`src/rtl/spi_arb_pkg.sv`:
```
// Shared types and constants for the SPI transmit arbiter slice.
package spi_arb_pkg;

  typedef enum logic [1:0] {
    IDLE  = 2'd0,
    SETUP = 2'd1,
    SHIFT = 2'd2,
    HOLD  = 2'd3
  } state_t;

  localparam int unsigned DEF_WIDTH  = 16;
  localparam int unsigned DEF_CLKDIV = 2;

  // Bit-counter width: enough to count 0..w-1, never narrower than one bit.
  function automatic int unsigned cnt_width(input int unsigned w);
    return (w > 1) ? $clog2(w) : 1;
  endfunction

endpackage

```
`src/rtl/spi_tx_arbiter_shifter.sv`:
```
// Mode-0 SPI serializer: shift register, CLKDIV prescaler, sclk/sdo and bit count.
// The prescaler free-runs while 'run' is high so the controller can also time
// its SETUP and HOLD phases from 'tick'.
module spi_shifter
  import spi_arb_pkg::*;
#(
  parameter int unsigned WIDTH  = DEF_WIDTH,
  parameter int unsigned CLKDIV = DEF_CLKDIV
) (
  input  logic             clk,
  input  logic             rst_n,
  input  logic             load,
  input  logic [WIDTH-1:0] word,
  input  logic             run,
  input  logic             shift_en,
  output logic             tick,
  output logic             last,
  output logic             sclk,
  output logic             sdo
);

  localparam int unsigned BW = cnt_width(WIDTH);
  localparam int unsigned DW = $clog2(CLKDIV + 1);

  logic [WIDTH-1:0] sreg;
  logic [DW-1:0]    div_cnt;
  logic [BW-1:0]    bit_cnt;

  assign tick = (div_cnt == DW'(CLKDIV - 1));
  assign last = shift_en && tick && sclk && (bit_cnt == BW'(WIDTH - 1));

  // Load the word at grant, then toggle sclk every CLKDIV cycles and shift on the falling edge.
  always_ff @(posedge clk or negedge rst_n) begin
    if (!rst_n) begin
      sreg    <= '0;
      div_cnt <= '0;
      bit_cnt <= '0;
      sclk    <= 1'b0;
      sdo     <= 1'b0;
    end else if (load) begin
      sreg    <= word;
      sdo     <= word[WIDTH-1];
      sclk    <= 1'b0;
      div_cnt <= '0;
      bit_cnt <= '0;
    end else if (run) begin
      div_cnt <= tick ? '0 : div_cnt + DW'(1);
      if (shift_en && tick) begin
        if (!sclk) begin
          sclk <= 1'b1;
        end else begin
          sclk    <= 1'b0;
          sreg    <= {sreg[WIDTH-2:0], 1'b0};
          sdo     <= sreg[WIDTH-2];
          bit_cnt <= last ? '0 : bit_cnt + BW'(1);
        end
      end
    end else begin
      div_cnt <= '0;
    end
  end

endmodule

```
`src/rtl/spi_tx_arbiter.sv`:
```
// Shares one SPI mode-0 transmit channel between NREQ requesters.
// Optional build macro SPI_ARB_FIXED_PRIO_EN: fixed priority (lowest index wins)
// instead of the default round-robin.
module spi_tx_arbiter
  import spi_arb_pkg::*;
#(
  parameter int unsigned NREQ   = 2,
  parameter int unsigned WIDTH  = DEF_WIDTH,
  parameter int unsigned CLKDIV = DEF_CLKDIV
) (
  input  logic                  clk,
  input  logic                  rst_n,
  input  logic                  enable,
  input  logic [NREQ-1:0]       req,
  input  logic [NREQ*WIDTH-1:0] data,
  output logic [NREQ-1:0]       gnt,
  output logic [NREQ-1:0]       done,
  output logic                  busy,
  output logic                  cs,
  output logic                  sclk,
  output logic                  sdo
);

  localparam int unsigned OW = $clog2(NREQ);

  state_t           state;
  logic [OW-1:0]    win_idx;
  logic             any_req;
  logic [WIDTH-1:0] win_word;
  logic             load;
  logic             tick;
  logic             last;

`ifndef SPI_ARB_FIXED_PRIO_EN
  logic [OW-1:0]    last_owner;
`endif

  // Pick the winning requester; iterating from the far end lets the nearest candidate win.
  always_comb begin
    win_idx = '0;
    any_req = 1'b0;
`ifdef SPI_ARB_FIXED_PRIO_EN
    for (int unsigned i = NREQ; i > 0; i--) begin
      if (req[i-1]) begin
        win_idx = OW'(i - 1);
        any_req = 1'b1;
      end
    end
`else
    for (int unsigned k = NREQ; k > 0; k--) begin
      int unsigned idx;
      idx = k + 32'(last_owner);
      if (idx >= NREQ) idx = idx - NREQ;
      if (req[OW'(idx)]) begin
        win_idx = OW'(idx);
        any_req = 1'b1;
      end
    end
`endif
  end

  // Select the winner's word for loading into the shifter.
  always_comb begin
    win_word = '0;
    for (int unsigned i = 0; i < NREQ; i++) begin
      if (OW'(i) == win_idx) win_word = data[i*WIDTH +: WIDTH];
    end
  end

  assign load = (state == IDLE) && enable && any_req;

  // Frame sequencing: grant, setup, shift, inter-frame hold; all outputs registered.
  always_ff @(posedge clk or negedge rst_n) begin
    if (!rst_n) begin
      state      <= IDLE;
      gnt        <= '0;
      done       <= '0;
      busy       <= 1'b0;
      cs         <= 1'b1;
`ifndef SPI_ARB_FIXED_PRIO_EN
      last_owner <= OW'(NREQ - 1);
`endif
    end else begin
      done <= '0;
      case (state)
        IDLE: begin
          if (load) begin
            gnt   <= NREQ'(1) << win_idx;
            busy  <= 1'b1;
            cs    <= 1'b0;
            state <= SETUP;
`ifndef SPI_ARB_FIXED_PRIO_EN
            last_owner <= win_idx;
`endif
          end
        end
        SETUP: if (tick) state <= SHIFT;
        SHIFT: begin
          if (last) begin
            state <= HOLD;
            cs    <= 1'b1;
            done  <= gnt;
            gnt   <= '0;
          end
        end
        HOLD: begin
          if (tick) begin
            state <= IDLE;
            busy  <= 1'b0;
          end
        end
        default: state <= IDLE;
      endcase
    end
  end

  spi_shifter #(
    .WIDTH (WIDTH),
    .CLKDIV(CLKDIV)
  ) u_shifter (
    .clk     (clk),
    .rst_n   (rst_n),
    .load    (load),
    .word    (win_word),
    .run     (state != IDLE),
    .shift_en(state == SHIFT),
    .tick    (tick),
    .last    (last),
    .sclk    (sclk),
    .sdo     (sdo)
  );

endmodule

```
`config.mk`:
```
export PLATFORM = asap7
export DESIGN_NAME = spi_tx_arbiter
export DESIGN_NICKNAME = d
export VERILOG_FILES = /design/src/rtl/spi_arb_pkg.sv /design/src/rtl/spi_tx_arbiter_shifter.sv /design/src/rtl/spi_tx_arbiter.sv
export SDC_FILE = /design/constraint.sdc
export NUM_CORES = 1
export LEC_CHECK = 0
export ABC_AREA = 1
export BUFFER_PORTS_ARGS = -buffer_cell BUFx2_ASAP7_75t_R
export CAP_MARGIN = 20
export CELL_PAD_IN_SITES_DETAIL_PLACEMENT = 1
export CELL_PAD_IN_SITES_GLOBAL_PLACEMENT = 1
export CORE_UTILIZATION = 40
export CORNER = BC
export DETAILED_ROUTE_END_ITERATION = 12
export GPL_TIMING_DRIVEN = 0
export HOLD_SLACK_MARGIN = 3.0
export PLACE_DENSITY_LB_ADDON = 0.1
export SETUP_SLACK_MARGIN = 40.0
export SLEW_MARGIN = 10
export SYNTH_ARGS = -nofsm -noshare
export SYNTH_HDL_FRONTEND = slang
export SYNTH_HIERARCHICAL = 1
export SYNTH_MINIMUM_KEEP_SIZE = 0
export SYNTH_SLANG_ARGS = --single-unit
```
`constraint.sdc`:
```
# times in ps, capacitances in fF
create_clock -name clk -period 210 [get_ports clk]
set_clock_uncertainty 5 [all_clocks]
set_input_delay 10.5 -clock clk [delete_from_list [all_inputs] [get_ports clk]]
set_output_delay 10.5 -clock clk [all_outputs]
set_load 2 [all_outputs]
```
[Word-level counts from Yosys, hierarchy flattened]
Cells that the tools add are included.
Storage, ports and cells
  word-level logic and storage cells: 96
  input port bits: 37
  output and inout bits: 8
  register bits after elaboration: 32
Cells by class
  muxes and demuxes: 47
  shift operators: 1
  reduce and logical (&&, ||, !) cells: 18
  eq/ne operators: 9
  $add $sub $neg: 6
  magnitude comparators: 4
Operators with widths (number)
  2-to-1 mux 15 bit: 4
  2-to-1 mux 1 bit: 22
  2-to-1 mux 2 bit: 11
  2-to-1 mux 4 bit: 5
  2-to-1 mux 16 bit: 1
  nonzero test 2 bit: 6
  AND reduction 3 bit: 3
  case mux 2 bit (4 select lines): 1
  logical AND 1 bit: 5
  adder 4 x 1 -> 4 bit, second input constant: 1
  == test 2 x 1 -> 1 bit, second input constant: 2
  == test 2 bit, second input constant: 2
  == test 4 bit, second input constant: 1
  less-than comparator 1 x 2 -> 1 bit, second input constant: 2
  inequality test 2 x 1 -> 1 bit, second input constant: 2
  inequality test 2 bit, second input constant: 2
  case mux 1 bit (2 select lines): 2
  case mux 2 bit (2 select lines): 1
  AND reduction 2 bit: 2
  AND reduction 4 bit: 1
  adder 2 x 1 -> 3 bit, first input constant: 1
  greater-or-equal comparator 3 x 2 -> 1 bit, second input constant: 1
  adder 1 x 1 -> 2 bit, first input constant: 1
  adder 2 x 1 -> 2 bit, second input constant: 1
  other kinds (4): 5

[Depth between registers and ports, before layout]
Gate-level depths: netlist of the first run.
  depth after elaboration: 10
  depth in mapped cells: 8

[Cells and area by module]
The synthesis of the first run kept the hierarchy.
By module, submodules not included
  spi_shifter: cells an instance 146, area an instance 20.879 sq um, times used 1
  spi_tx_arbiter: cells an instance 94, area an instance 10.410 sq um, times used 1

[Worst setup path before layout of the first run]
Ideal clock, no wire load.
  path type: reg-to-reg
  start point: register state[0]
  end point: register u_shifter.bit_cnt[2]
  setup time: 15.0 ps
  required time: 190.0 ps
  arrival time: 196.9 ps
  stages on the path, launching flop included: 9
  clock period less this slack: 217.0 ps
  path slack: -7.0 ps
  path through: DFFASRHQNx1 > NAND2x2 > NOR2x2 > INVx3 > OA21x2 > BUFx6f > BUFx12f > OAI21x1 > OAI21x1
On the way
  elaborated cells between the ends (all ways): 17
  those cells by class: 1 x eq/ne; 5 x mux; 11 x reduce/logical
RTL lines
  start: declaration: RTL line spi_tx_arbiter.sv:26  | state_t state;
  start signal: assignment: RTL line spi_tx_arbiter.sv:75  | state <= IDLE;
  start signal: assignment: RTL line spi_tx_arbiter.sv:91  | state <= SETUP;
  start signal: assignment: RTL line spi_tx_arbiter.sv:97  | SETUP: if (tick) state <= SHIFT;
  zero test 2 bit (*): RTL line spi_tx_arbiter.sv:70  | assign load = (state == IDLE) && enable && any_req;
  logical AND 1 bit (*) (2 in series): RTL line spi_tx_arbiter.sv:70
  via load: RTL line spi_tx_arbiter.sv:30  | logic load;
  nonzero test 2 bit (no source line)
  AND reduction 3 bit (no source line)
  end signal: assignment: RTL line spi_tx_arbiter_shifter.sv:55  | bit_cnt <= last ? '0 : bit_cnt + BW'(1);
  end: declaration: RTL line spi_tx_arbiter_shifter.sv:27  | logic [BW-1:0] bit_cnt;
Mark *: on every way through the listed nets, which the timed path passes. The rest lies on a longest branch. The select of a mux whose other input is x is not followed.
A chain may end at the register's enable or synchronous reset.

[Worst setup path after layout of the first run]
  start point: register state[0]
  end point: register u_shifter.bit_cnt[1]
The elaborated chain is that of the path after synthesis.

==> results of run 1 <==
stage by stage:
stage	worst slack (ps)	utilization (%)	cell area, µm²
CTS	22.8	54.9	41.7
global placement	-20.9	49.6	37.7
finish	19.5	54.9	41.8
floorplan	-5.93	-	32.6
detailed placement	-21.3	49.6	37.7
global route	12.8	54.9	41.8
worst max-delay path by stage:
stage,start,end,slack (ps),cells after the start
finish,state[0],u_shifter/bit_cnt[1],19,9
global route,state[0],u_shifter/bit_cnt[1],13,9
CTS,state[0],u_shifter/sreg[13],23,9
detailed placement,state[1],u_shifter/sreg[9],-21,8
global placement,state[1],u_shifter/bit_cnt[2],-21,8
floorplan,state[1],u_shifter/bit_cnt[2],-6,8
power by group through the flow:
stage / Combinational [W] / Clock (W) / Sequential, W
3_3_place_gp: 0.000762 / 0 / 0.000429
4_1_cts: 0.000922 / 0.000158 / 0.000411
3_5_place_dp: 0.000769 / 0 / 0.000429
6_report: 0.000929 / 0.000154 / 0.000410
5_1_grt: 0.000970 / 0.000163 / 0.000417
2_1_floorplan: 0.000676 / 0 / 0.000418
kinds of logic (layout without fill, tap and decap cells):
| group | count (synthesis) | after routing | share of synthesized area, % |
|---|---|---|---|
| AO/OA/AOI/OAI | 83 | 83 | 28.8 |
| XOR/XNOR | 1 | 1 | 0.513 |
| buffers and inverters | 63 | 149 | 13.3 |
| flip-flops | 32 | 32 | 38.8 |
| other | 2 | 32 | 0.280 |
| AND/OR/NAND/NOR | 59 | 59 | 18.4 |
layout make-up:
class,count,area [µm²]
Buffer,11,1.79
Clock buffer,7,0.671
Clock inverter,1,0.0729
Fill cell,602,34.3
Inverter,52,2.45
Multi-Input combinational cell,143,15.0
Sequential cell,32,12.1
Tap cell,64,1.87
Tie cell,32,1.40
Timing Repair Buffer,78,6.43
critical path: cells and delay by family, from the launching register on:
| family | cells | cell delay, ps |
|---|---|---|
| and+or+nand+nor | 3 | 39 |
| buffers and inverters | 4 | 56 |
| AOI/OAI and AO/OA | 2 | 18 |
| DFF | 1 | 52 |
routing by layer:
metal / vias up / wire [µm] / track usage, %
M2: 1288 / 254 / 15.1
M7: - / 0 / 0
M5: 0 / 18 / 1.98
M6: 0 / 0 / 0
M4: 18 / 47 / 2.17
M1: 943 / - / -
M3: 98 / 340 / 15.4
state kept, by name, summed over array words and instances (netlist names):
register           count
u_shifter/sreg        15
u_shifter/bit_cnt      4
done                   2
gnt                    2
state                  2
u_shifter/div_cnt      2
busy                   1
cs                     1
last_owner             1
u_shifter/sclk         1
u_shifter/sdo          1
repair_timing:
action / 4_1_cts / 5_1_grt
pin swaps: 7 / 2
setup buffers: 24 / 0
hold buffers: 9 / 0
endpoints found under the setup margin: 26 / 27
endpoints found under the hold margin: 36 / 0
gates resized for setup: 5 / 1
gates cloned: 1 / 0
cell usage in the layout, fill, tap and decap left out:
cell type / instances
INVx3: 2
OR2x2: 2
NAND3x1: 3
INVx6: 1
BUFx6f: 8
NAND2x2: 2
BUFx12: 1
INVx2: 2
AO21x1: 18
DFFASRHQNx1: 32
BUFx4f: 2
NOR2x2: 4
NOR3x1: 1
AO21x2: 10
OR3x1: 1
OAI21x1: 46
NAND2x1: 12
NOR2x1: 31
BUFx3: 21
TIEHIx1: 32
XOR2x2: 1
INVx4: 1
OA21x2: 5
INVx1: 47
OAI22x1: 2
AOI21x1: 2
BUFx2: 60
AND3x1: 1
AND2x2: 2
BUFx12f: 4
==> reports/qor.yml, run 1 <==
fin_crit_ps: 191
finalHoldViolations: 0
crit_path_cell_trace: "NAND2x2, NOR2x2, BUFx6f, AOI21x1, BUFx3, NOR2x2, INVx6, BUFx12f, OAI21x1"
die_w_um: 10.8
hp-start: "data[8]"
critPathRequiredTime_ps: 229
nNetsFinal: 392
dp_cells: 378
powerDensity_mw_per_mm2: 35700
die_area_um2: 118
r2r_end: "u_shifter/bit_cnt[1]"
reg2reg_slack_ps: 19
crit_type: "flip-flop to flip-flop"
async_reset_ff_share_pct: 100
cp_common_cell: "NOR2x2"
tns_ps: 0
synth_cell_types: 27
dp_hpwl_um: 447
max_stage_delay_ps: 52
tightestPinTransition_ps: 104
core_area_um2: 76.0
cts_max_path_buffers: 2
ir_worst_vdd_mv: 7.43
cts_tree: "built"
num_rows: 32
synth-seq-cells: 32
p_clk_share_pct: 10.3
setup_viol: 0
p_comb_share_pct: 62.2
fin_cells: 420
seqPwrFrac_pct: 27.5
layout-drive-gt1-share_pct: 36.0
end_kind: "flip-flop"
yosysMostFrequentCell: "INVx1"
yosys-top-cells-count: "INVx1, OAI21x1, DFFASRHQNx1, NOR2x1, AO21x1"
critical_path.slowest_cell: "DFFASRHQNx1"
routed_wl_um: 660
area_delta_synth_final_pct: 33.5
drc: 0
synth-main-ff-cell: "DFFASRHQNx1"
path_clk_slew_ps: 23
ant_nets: 0
p_int_w: 0.000840
die_h_um: 10.8
leakage_nw: 21.5
fin_crit_sh_pct: 90.7
p_sw_share_pct: 43.7
holdPathEnd: "u_shifter/sreg[8]"
clock-sinks: 32
arrival_ps: 210
rsz0062_at_grt: "yes"
p_switching_w: 0.000653
max_freq_ghz: 5.25
synth_cells: 240
yosysWarnings: 33
grt_pass1_vias: 2405
finalMaxSlewViolations: 0
max-cap-violations: 0
min_path_cells: 5
cts-buffers-inserted: 5
synth_top_area_share_pct: 38.8
total_power_w: 0.00149
track_usage_pct: 7.16
worstPathMaxFanout: 10
via_per_inst: 5.59
reg2reg_depth: 9
grt_pass1_wl_mm: 1.09
grt_max_degree: 31
antenna_cells: 0
gp_congestion: 0.537
wire_per_inst_um: 1.57
start_util_pct: 41.1
grt-ovfl-total: 0
numPortBuffers: 44
hold_ws_ps: 4.08
htree_levels: 2
io_pins: 45
syn_avg_cell_area_um2: 0.130
min_path_type: "input port to flip-flop"
status: "finished, final reports clean"
drt_iter0_drc: 39
slew_headroom_pct: 67.5
start_kind: "flip-flop"
netlist_top_cells_area: "DFFASRHQNx1, OAI21x1, NOR2x1, INVx1, AO21x1"
synth_top_area_cell: "DFFASRHQNx1"
clk_latency_ps: 37
drtPass1Iterations: 2
yosysSeqAreaShare_pct: 38.8
root_buffer: "BUFx2"
dr_total_vias: 2347
syn_area_um2: 31.3
reg2reg_from: "state[0]"
(Power assumes the default switching activity.)
==> run 2: changes to the inputs <==
--- a/config.mk
+++ b/config.mk
@@ -10,7 +10,7 @@
 export CAP_MARGIN = 20
 export CELL_PAD_IN_SITES_DETAIL_PLACEMENT = 1
 export CELL_PAD_IN_SITES_GLOBAL_PLACEMENT = 1
-export CORE_UTILIZATION = 40
+export CORE_UTILIZATION = 44
 export CORNER = BC
 export DETAILED_ROUTE_END_ITERATION = 12
 export GPL_TIMING_DRIVEN = 0
==> constraint.sdc (replaced) <==
# times in ps, capacitances in fF
create_clock -name clk -period 179 [get_ports clk]
set_clock_uncertainty 5 [all_clocks]
set_input_delay 8.95 -clock clk [delete_from_list [all_inputs] [get_ports clk]]
set_output_delay 8.95 -clock clk [all_outputs]
set_load 2 [all_outputs]
==> run 2 against run 1 <==
Net effect: the run now ends with negative setup slack unresolved; design area rose by 3.6%; first-iteration DRC count rose by 100%; hold slack got worse by 0.094 ps; register-to-register slack got worse by 33 ps; maximum frequency fell by 0.95%; sequential share of layout area fell by 1.0 points; sequential cell count did not move; largest cell class unchanged.
==> reports/qor.yml, run 2 (synthesis gave the netlist of run 1 again) <==
fin_crit_ps: 192
dr_total_vias: 2459
wl_m4_um: 66
r2r_end: "u_shifter/sreg[5]"
setup_ws_ps: -13.4
post-route-cell-area_um2: 43.3
die_h_um: 10.4
cts_tree: "built"
routed_wl_um: 739
max_freq_ghz: 5.20
max-cap-violations: 0
rsz0062_at_grt: "yes"
layout-drive-gt1-share_pct: 38.9
cts_max_path_buffers: 2
clock-sinks: 32
dpl-instance-area_um2: 37.6
critPathRequiredTime_ps: 199
drt_iter0_drc: 78
start_util_pct: 46.2
drtPass1Iterations: 2
layout_common_cells: "BUFx2, INVx1, OAI21x1"
finalMaxSlewViolations: 0
fin_crit_sh_pct: 107
area_delta_synth_final_pct: 38.3
min_path_cells: 5
htree_levels: 2
largest_reg_flops: 15
min_path_type: "input port to flip-flop"
track_usage_pct: 8.33
nNetsFinal: 406
holdPathEnd: "u_shifter/sreg[7]"
powerDensity_mw_per_mm2: 42800
die_w_um: 10.4
crit_type: "flip-flop to flip-flop"
worstPathMaxFanout: 6
clk_latency_ps: 38
via_per_inst: 5.72
io_pins: 45
setup_viol: 23
grt_pass1_wl_mm: 1.14
drc: 0
top_layer: "M5"
postLayoutCoreUtil_pct: 63.8
ant_nets: 0
cts-buffers-inserted: 5
end_kind: "flip-flop"
regMostFlops: "u_shifter/sreg"
antenna_cells: 0
grt_max_degree: 31
grt-ovfl-total: 0
root_buffer: "BUFx2"
leakage_nw: 22.9
reg2reg_from: "state[0]"
hp-start: "data[7]"
arrival_ps: 212
reg2reg_slack_ps: -13
reg.largest.list: "u_shifter/sreg (15), u_shifter/bit_cnt (4)"
tightestPinTransition_ps: 107
grt_pass1_vias: 2365
reg2reg_depth: 9
core_area_um2: 67.8
m2_length_um: 261
die_area_um2: 109
wire_per_inst_um: 1.72
num_rows: 30
start_kind: "flip-flop"
violations: "negative setup slack"
path_clk_slew_ps: 25
numPortBuffers: 44
finalHoldViolations: 0
wl_m3_um: 387
final_common_cell: "BUFx2"
slew_headroom_pct: 66.5
gp_congestion: 0.513
status: "finished, violations left"
dp_hpwl_um: 462
ir_worst_vdd_mv: 8.97
## run 2: cell types whose count changed in the layout (fill, tap and decap cells not counted)
cell    before  now
BUFx6f       8   11
BUFx8        0    1
INVx1       47   46
NOR2x1      31   30
INVx3        2    1
NOR2x2       4    5
BUFx4f       2    3
BUFx12       1    2
BUFx2       60   69
INVx2        2    3
## run 2: what timing repair did
action	4_1_cts	5_1_grt
setup endpoints to repair	31	31
pin swaps	6	6
hold buffers	19	0
gates cloned	1	1
endpoints found under the hold margin	46	0
setup buffers	24	3
resized for setup	5	8
## run 2: final cells by class
cell class              instances  area, µm²
inverters                      52       2.46
multi-input cells             143       15.0
well taps                      60       1.75
tie cells                      32       1.40
plain buffers                  11       1.79
repair buffers                 92       7.71
clock buffers                   8       1.01
flip-flops and latches         32       12.1
fillers                       536       24.5
## run 2: worst max-delay path, stage by stage (launching register included)
cell and delay (ps):
DFFASRHQNx1 53, NAND2x2 12, NOR2x2 16, BUFx6f 15, AOI21x1 9, BUFx3 17, NOR2x2 13, INVx6 10
BUFx6f 16, OAI21x1 9
## run 2: power by group
group / total (W) / switching [W] / internal [W]
registers: 0.000483 / 0.0000869 / 0.000396
clock network: 0.000234 / 0.0000967 / 0.000138
logic: 0.00114 / 0.000603 / 0.000534
total: 0.00185 / 0.000786 / 0.00107
## run 2: worst max path at each step
stage,start,end
finish,state[0],u_shifter/sreg[5]
global route,state[0],u_shifter/sreg[2]
CTS,state[0],u_shifter/sreg[10]
detailed placement,state[1],u_shifter/bit_cnt[2]
global placement,state[1],u_shifter/bit_cnt[1]
floorplan,state[1],u_shifter/bit_cnt[2]
## run 2: routing by layer
layer / vias up / GRT usage [%]
M1: 971 / -
M2: 1359 / 17.0
M3: 110 / 17.8
M4: 19 / 2.92
M5: 0 / 2.69
M6: 0 / 0
M7: - / 0
## run 2: through the flow
step | setup WS [ps] | instances | total power (W) | setup TNS (ps) | hold slack [ps]
floorplan | -36.9 | 270 | 0.00128 | -598 | -21.8
global placement | -50.2 | 374 | 0.00139 | -898 | 25.6
detailed placement | -51.9 | 374 | 0.00140 | -931 | 25.9
CTS | -7.29 | 426 | 0.00181 | -131 | 3.40
global route | -18.4 | 430 | 0.00191 | -378 | 3.27
finish | -13.4 | 430 | 0.00185 | -254 | 3.98
==> run 3: changes to the inputs <==
--- a/config.mk
+++ b/config.mk
@@ -10,6 +10,7 @@
 export CAP_MARGIN = 20
 export CELL_PAD_IN_SITES_DETAIL_PLACEMENT = 1
 export CELL_PAD_IN_SITES_GLOBAL_PLACEMENT = 1
+export CORE_ASPECT_RATIO = 1.2
 export CORE_UTILIZATION = 44
 export CORNER = BC
 export DETAILED_ROUTE_END_ITERATION = 12
==> run 3 against run 2 <==
Net effect: the flow still finishes with violations (negative setup slack); design area down 1.5%; non-clock buffer count decreased by 6; via count is 2.4% lower; combinational power about the same; sequential share of layout area up 0.44 points; routed wire length fell by 6.9%; highest routed layer unchanged; sequential power decreased by 0.8%; utilization down 1.5 points; count of clock-buffer cells in the layout is 1 lower; hold slack about the same.
==> reports/qor.yml, run 3 (synthesis gave the netlist of run 1 again) <==
crit_type: "flip-flop to flip-flop"
fin_crit_sh_pct: 104
crit_path_cell_trace: "NAND2x2, NOR2x2, BUFx6f, AOI21x1, BUFx6f, NOR2x2, INVx6, BUFx6f, OAI21x1"
reg2reg_slack_ps: -8
cts-buffers-inserted: 5
grt_pass1_vias: 2598
regMostFlops: "u_shifter/sreg"
fin_crit_ps: 187
via_per_inst: 5.60
setup_ws_ps: -7.91
grt-ovfl-total: 0
htree_levels: 2
grt_pass1_wl_mm: 1.15
dp_hpwl_um: 468
layout_common_cells: "BUFx2, INVx1, OAI21x1"
track_usage_pct: 8.27
routed_wl_um: 688
ir_worst_vdd_mv: 7.45
ant_nets: 0
area_delta_synth_final_pct: 36.2
multi_input_area_um2: 15.0
die_w_um: 9.70
setup_viol: 23
min_path_cells: 5
final_common_cell: "BUFx2"
gp_congestion: 0.537
start_kind: "flip-flop"
largest_reg_flops: 15
drtPass1Iterations: 3
die_area_um2: 109
status: "finished, violations left"
min_path_type: "input port to flip-flop"
end_kind: "flip-flop"
p_sw_share_pct: 43.1
nNetsFinal: 400
max_stage_delay_ps: 51
finalHoldViolations: 0
clock-sinks: 32
worstPathMaxFanout: 6
numPortBuffers: 44
cts_max_path_buffers: 2
p_clk_share_pct: 9.6
leakage_nw: 22.3
critical_path.slowest_cell: "DFFASRHQNx1"
rsz0062_at_grt: "yes"
antenna_cells: 0
tns_ps: -130
powerDensity_mw_per_mm2: 41900
io_pins: 45
path_clk_slew_ps: 23
reg2reg_depth: 9
start_util_pct: 45.8
slew_headroom_pct: 69.7
p_comb_share_pct: 63.5
max_freq_ghz: 5.35
dp_cells: 380
die_h_um: 11.2
arrival_ps: 215
core_area_um2: 68.3
wire_per_inst_um: 1.60
dr_total_vias: 2401
root_buffer: "BUFx2"
p_switching_w: 0.000769
layout-drive-gt1-share_pct: 37.5
cp_common_cell: "BUFx6f"
num_rows: 33
clk_latency_ps: 37
seqPwrFrac_pct: 26.8
fill_cells: 565
reg.largest.list: "u_shifter/sreg (15), u_shifter/bit_cnt (4)"
drc: 0
cts_tree: "built"
p_int_w: 0.00102
seq_area_um2: 12.1
grt_max_degree: 31
max-cap-violations: 0
critPathRequiredTime_ps: 207
finalMaxSlewViolations: 0
drt_iter0_drc: 30
violations: "negative setup slack"
tightestPinTransition_ps: 97.0
fin_cells: 429
run 3: final timing paths:
| path | start | to |
|---|---|---|
| setup / recovery | state[1] | u_shifter/sreg[4] |
| hold reg to reg | u_shifter/sreg[0] | u_shifter/sreg[0] |
| setup reg to reg | state[1] | u_shifter/sreg[4] |
| max in group asynchronous | rst_n | state[0] |
| hold / removal | data[12] | u_shifter/sreg[12] |
| min in group asynchronous | rst_n | cs |
run 3: what timing repair did:
| item | 4_1_cts | 5_1_grt |
|---|---|---|
| endpoints found under the setup margin | 31 | 32 |
| endpoints found under the hold margin | 38 | 1 |
| cloned | 1 | 1 |
| setup buffers | 24 | 4 |
| pin swaps | 7 | 10 |
| gates resized for setup | 6 | 3 |
| hold buffers | 11 | 1 |
run 3: layout make-up:
class,instances,area share [%]
Tap cell,66,4.52
Clock buffer,7,1.57
Sequential cell,32,28.5
Multi-Input combinational cell,143,35.1
Inverter,52,5.78
Timing Repair Buffer,86,17.0
Tie cell,32,3.29
Buffer,11,4.21
run 3: power by group through the flow:
| stage | Clock (W) | Sequential [W] | Combinational (W) |
|---|---|---|---|
| floorplan | 0 | 0.000491 | 0.000793 |
| global placement | 0 | 0.000502 | 0.000892 |
| detailed placement | 0 | 0.000503 | 0.000903 |
| CTS | 0.000173 | 0.000481 | 0.00110 |
| global route | 0.000181 | 0.000486 | 0.00119 |
| finish | 0.000172 | 0.000479 | 0.00113 |
run 3: critical path: cells and delay by family, from the launching register on:
family          cells  cell delay (ps)
simple gates        3               43
flops               1               51
buf+inv             4               59
compound gates      2               21
run 3: stage by stage:
stage	power (W)	hold slack, ps	cell area, µm²	worst slack (ps)	util (%)
floorplan	0.00128	-21.8	32.6	-36.9	-
global placement	0.00139	25.5	37.8	-49.9	55.3
detailed placement	0.00141	25.3	37.8	-50.7	55.3
CTS	0.00176	3.23	42.0	-4.08	61.5
global route	0.00185	3.68	42.6	-13.3	62.4
finish	0.00179	3.95	42.6	-7.91	62.4
run 3: routing by layer:
layer / routed length [µm] / track usage, % / vias to the layer above
M1: - / - / 958
M2: 249 / 16.2 / 1303
M3: 363 / 18.3 / 102
M4: 38 / 2.00 / 38
M5: 36 / 3.64 / 0
M6: 0 / 0 / 0
M7: 0 / 0 / -
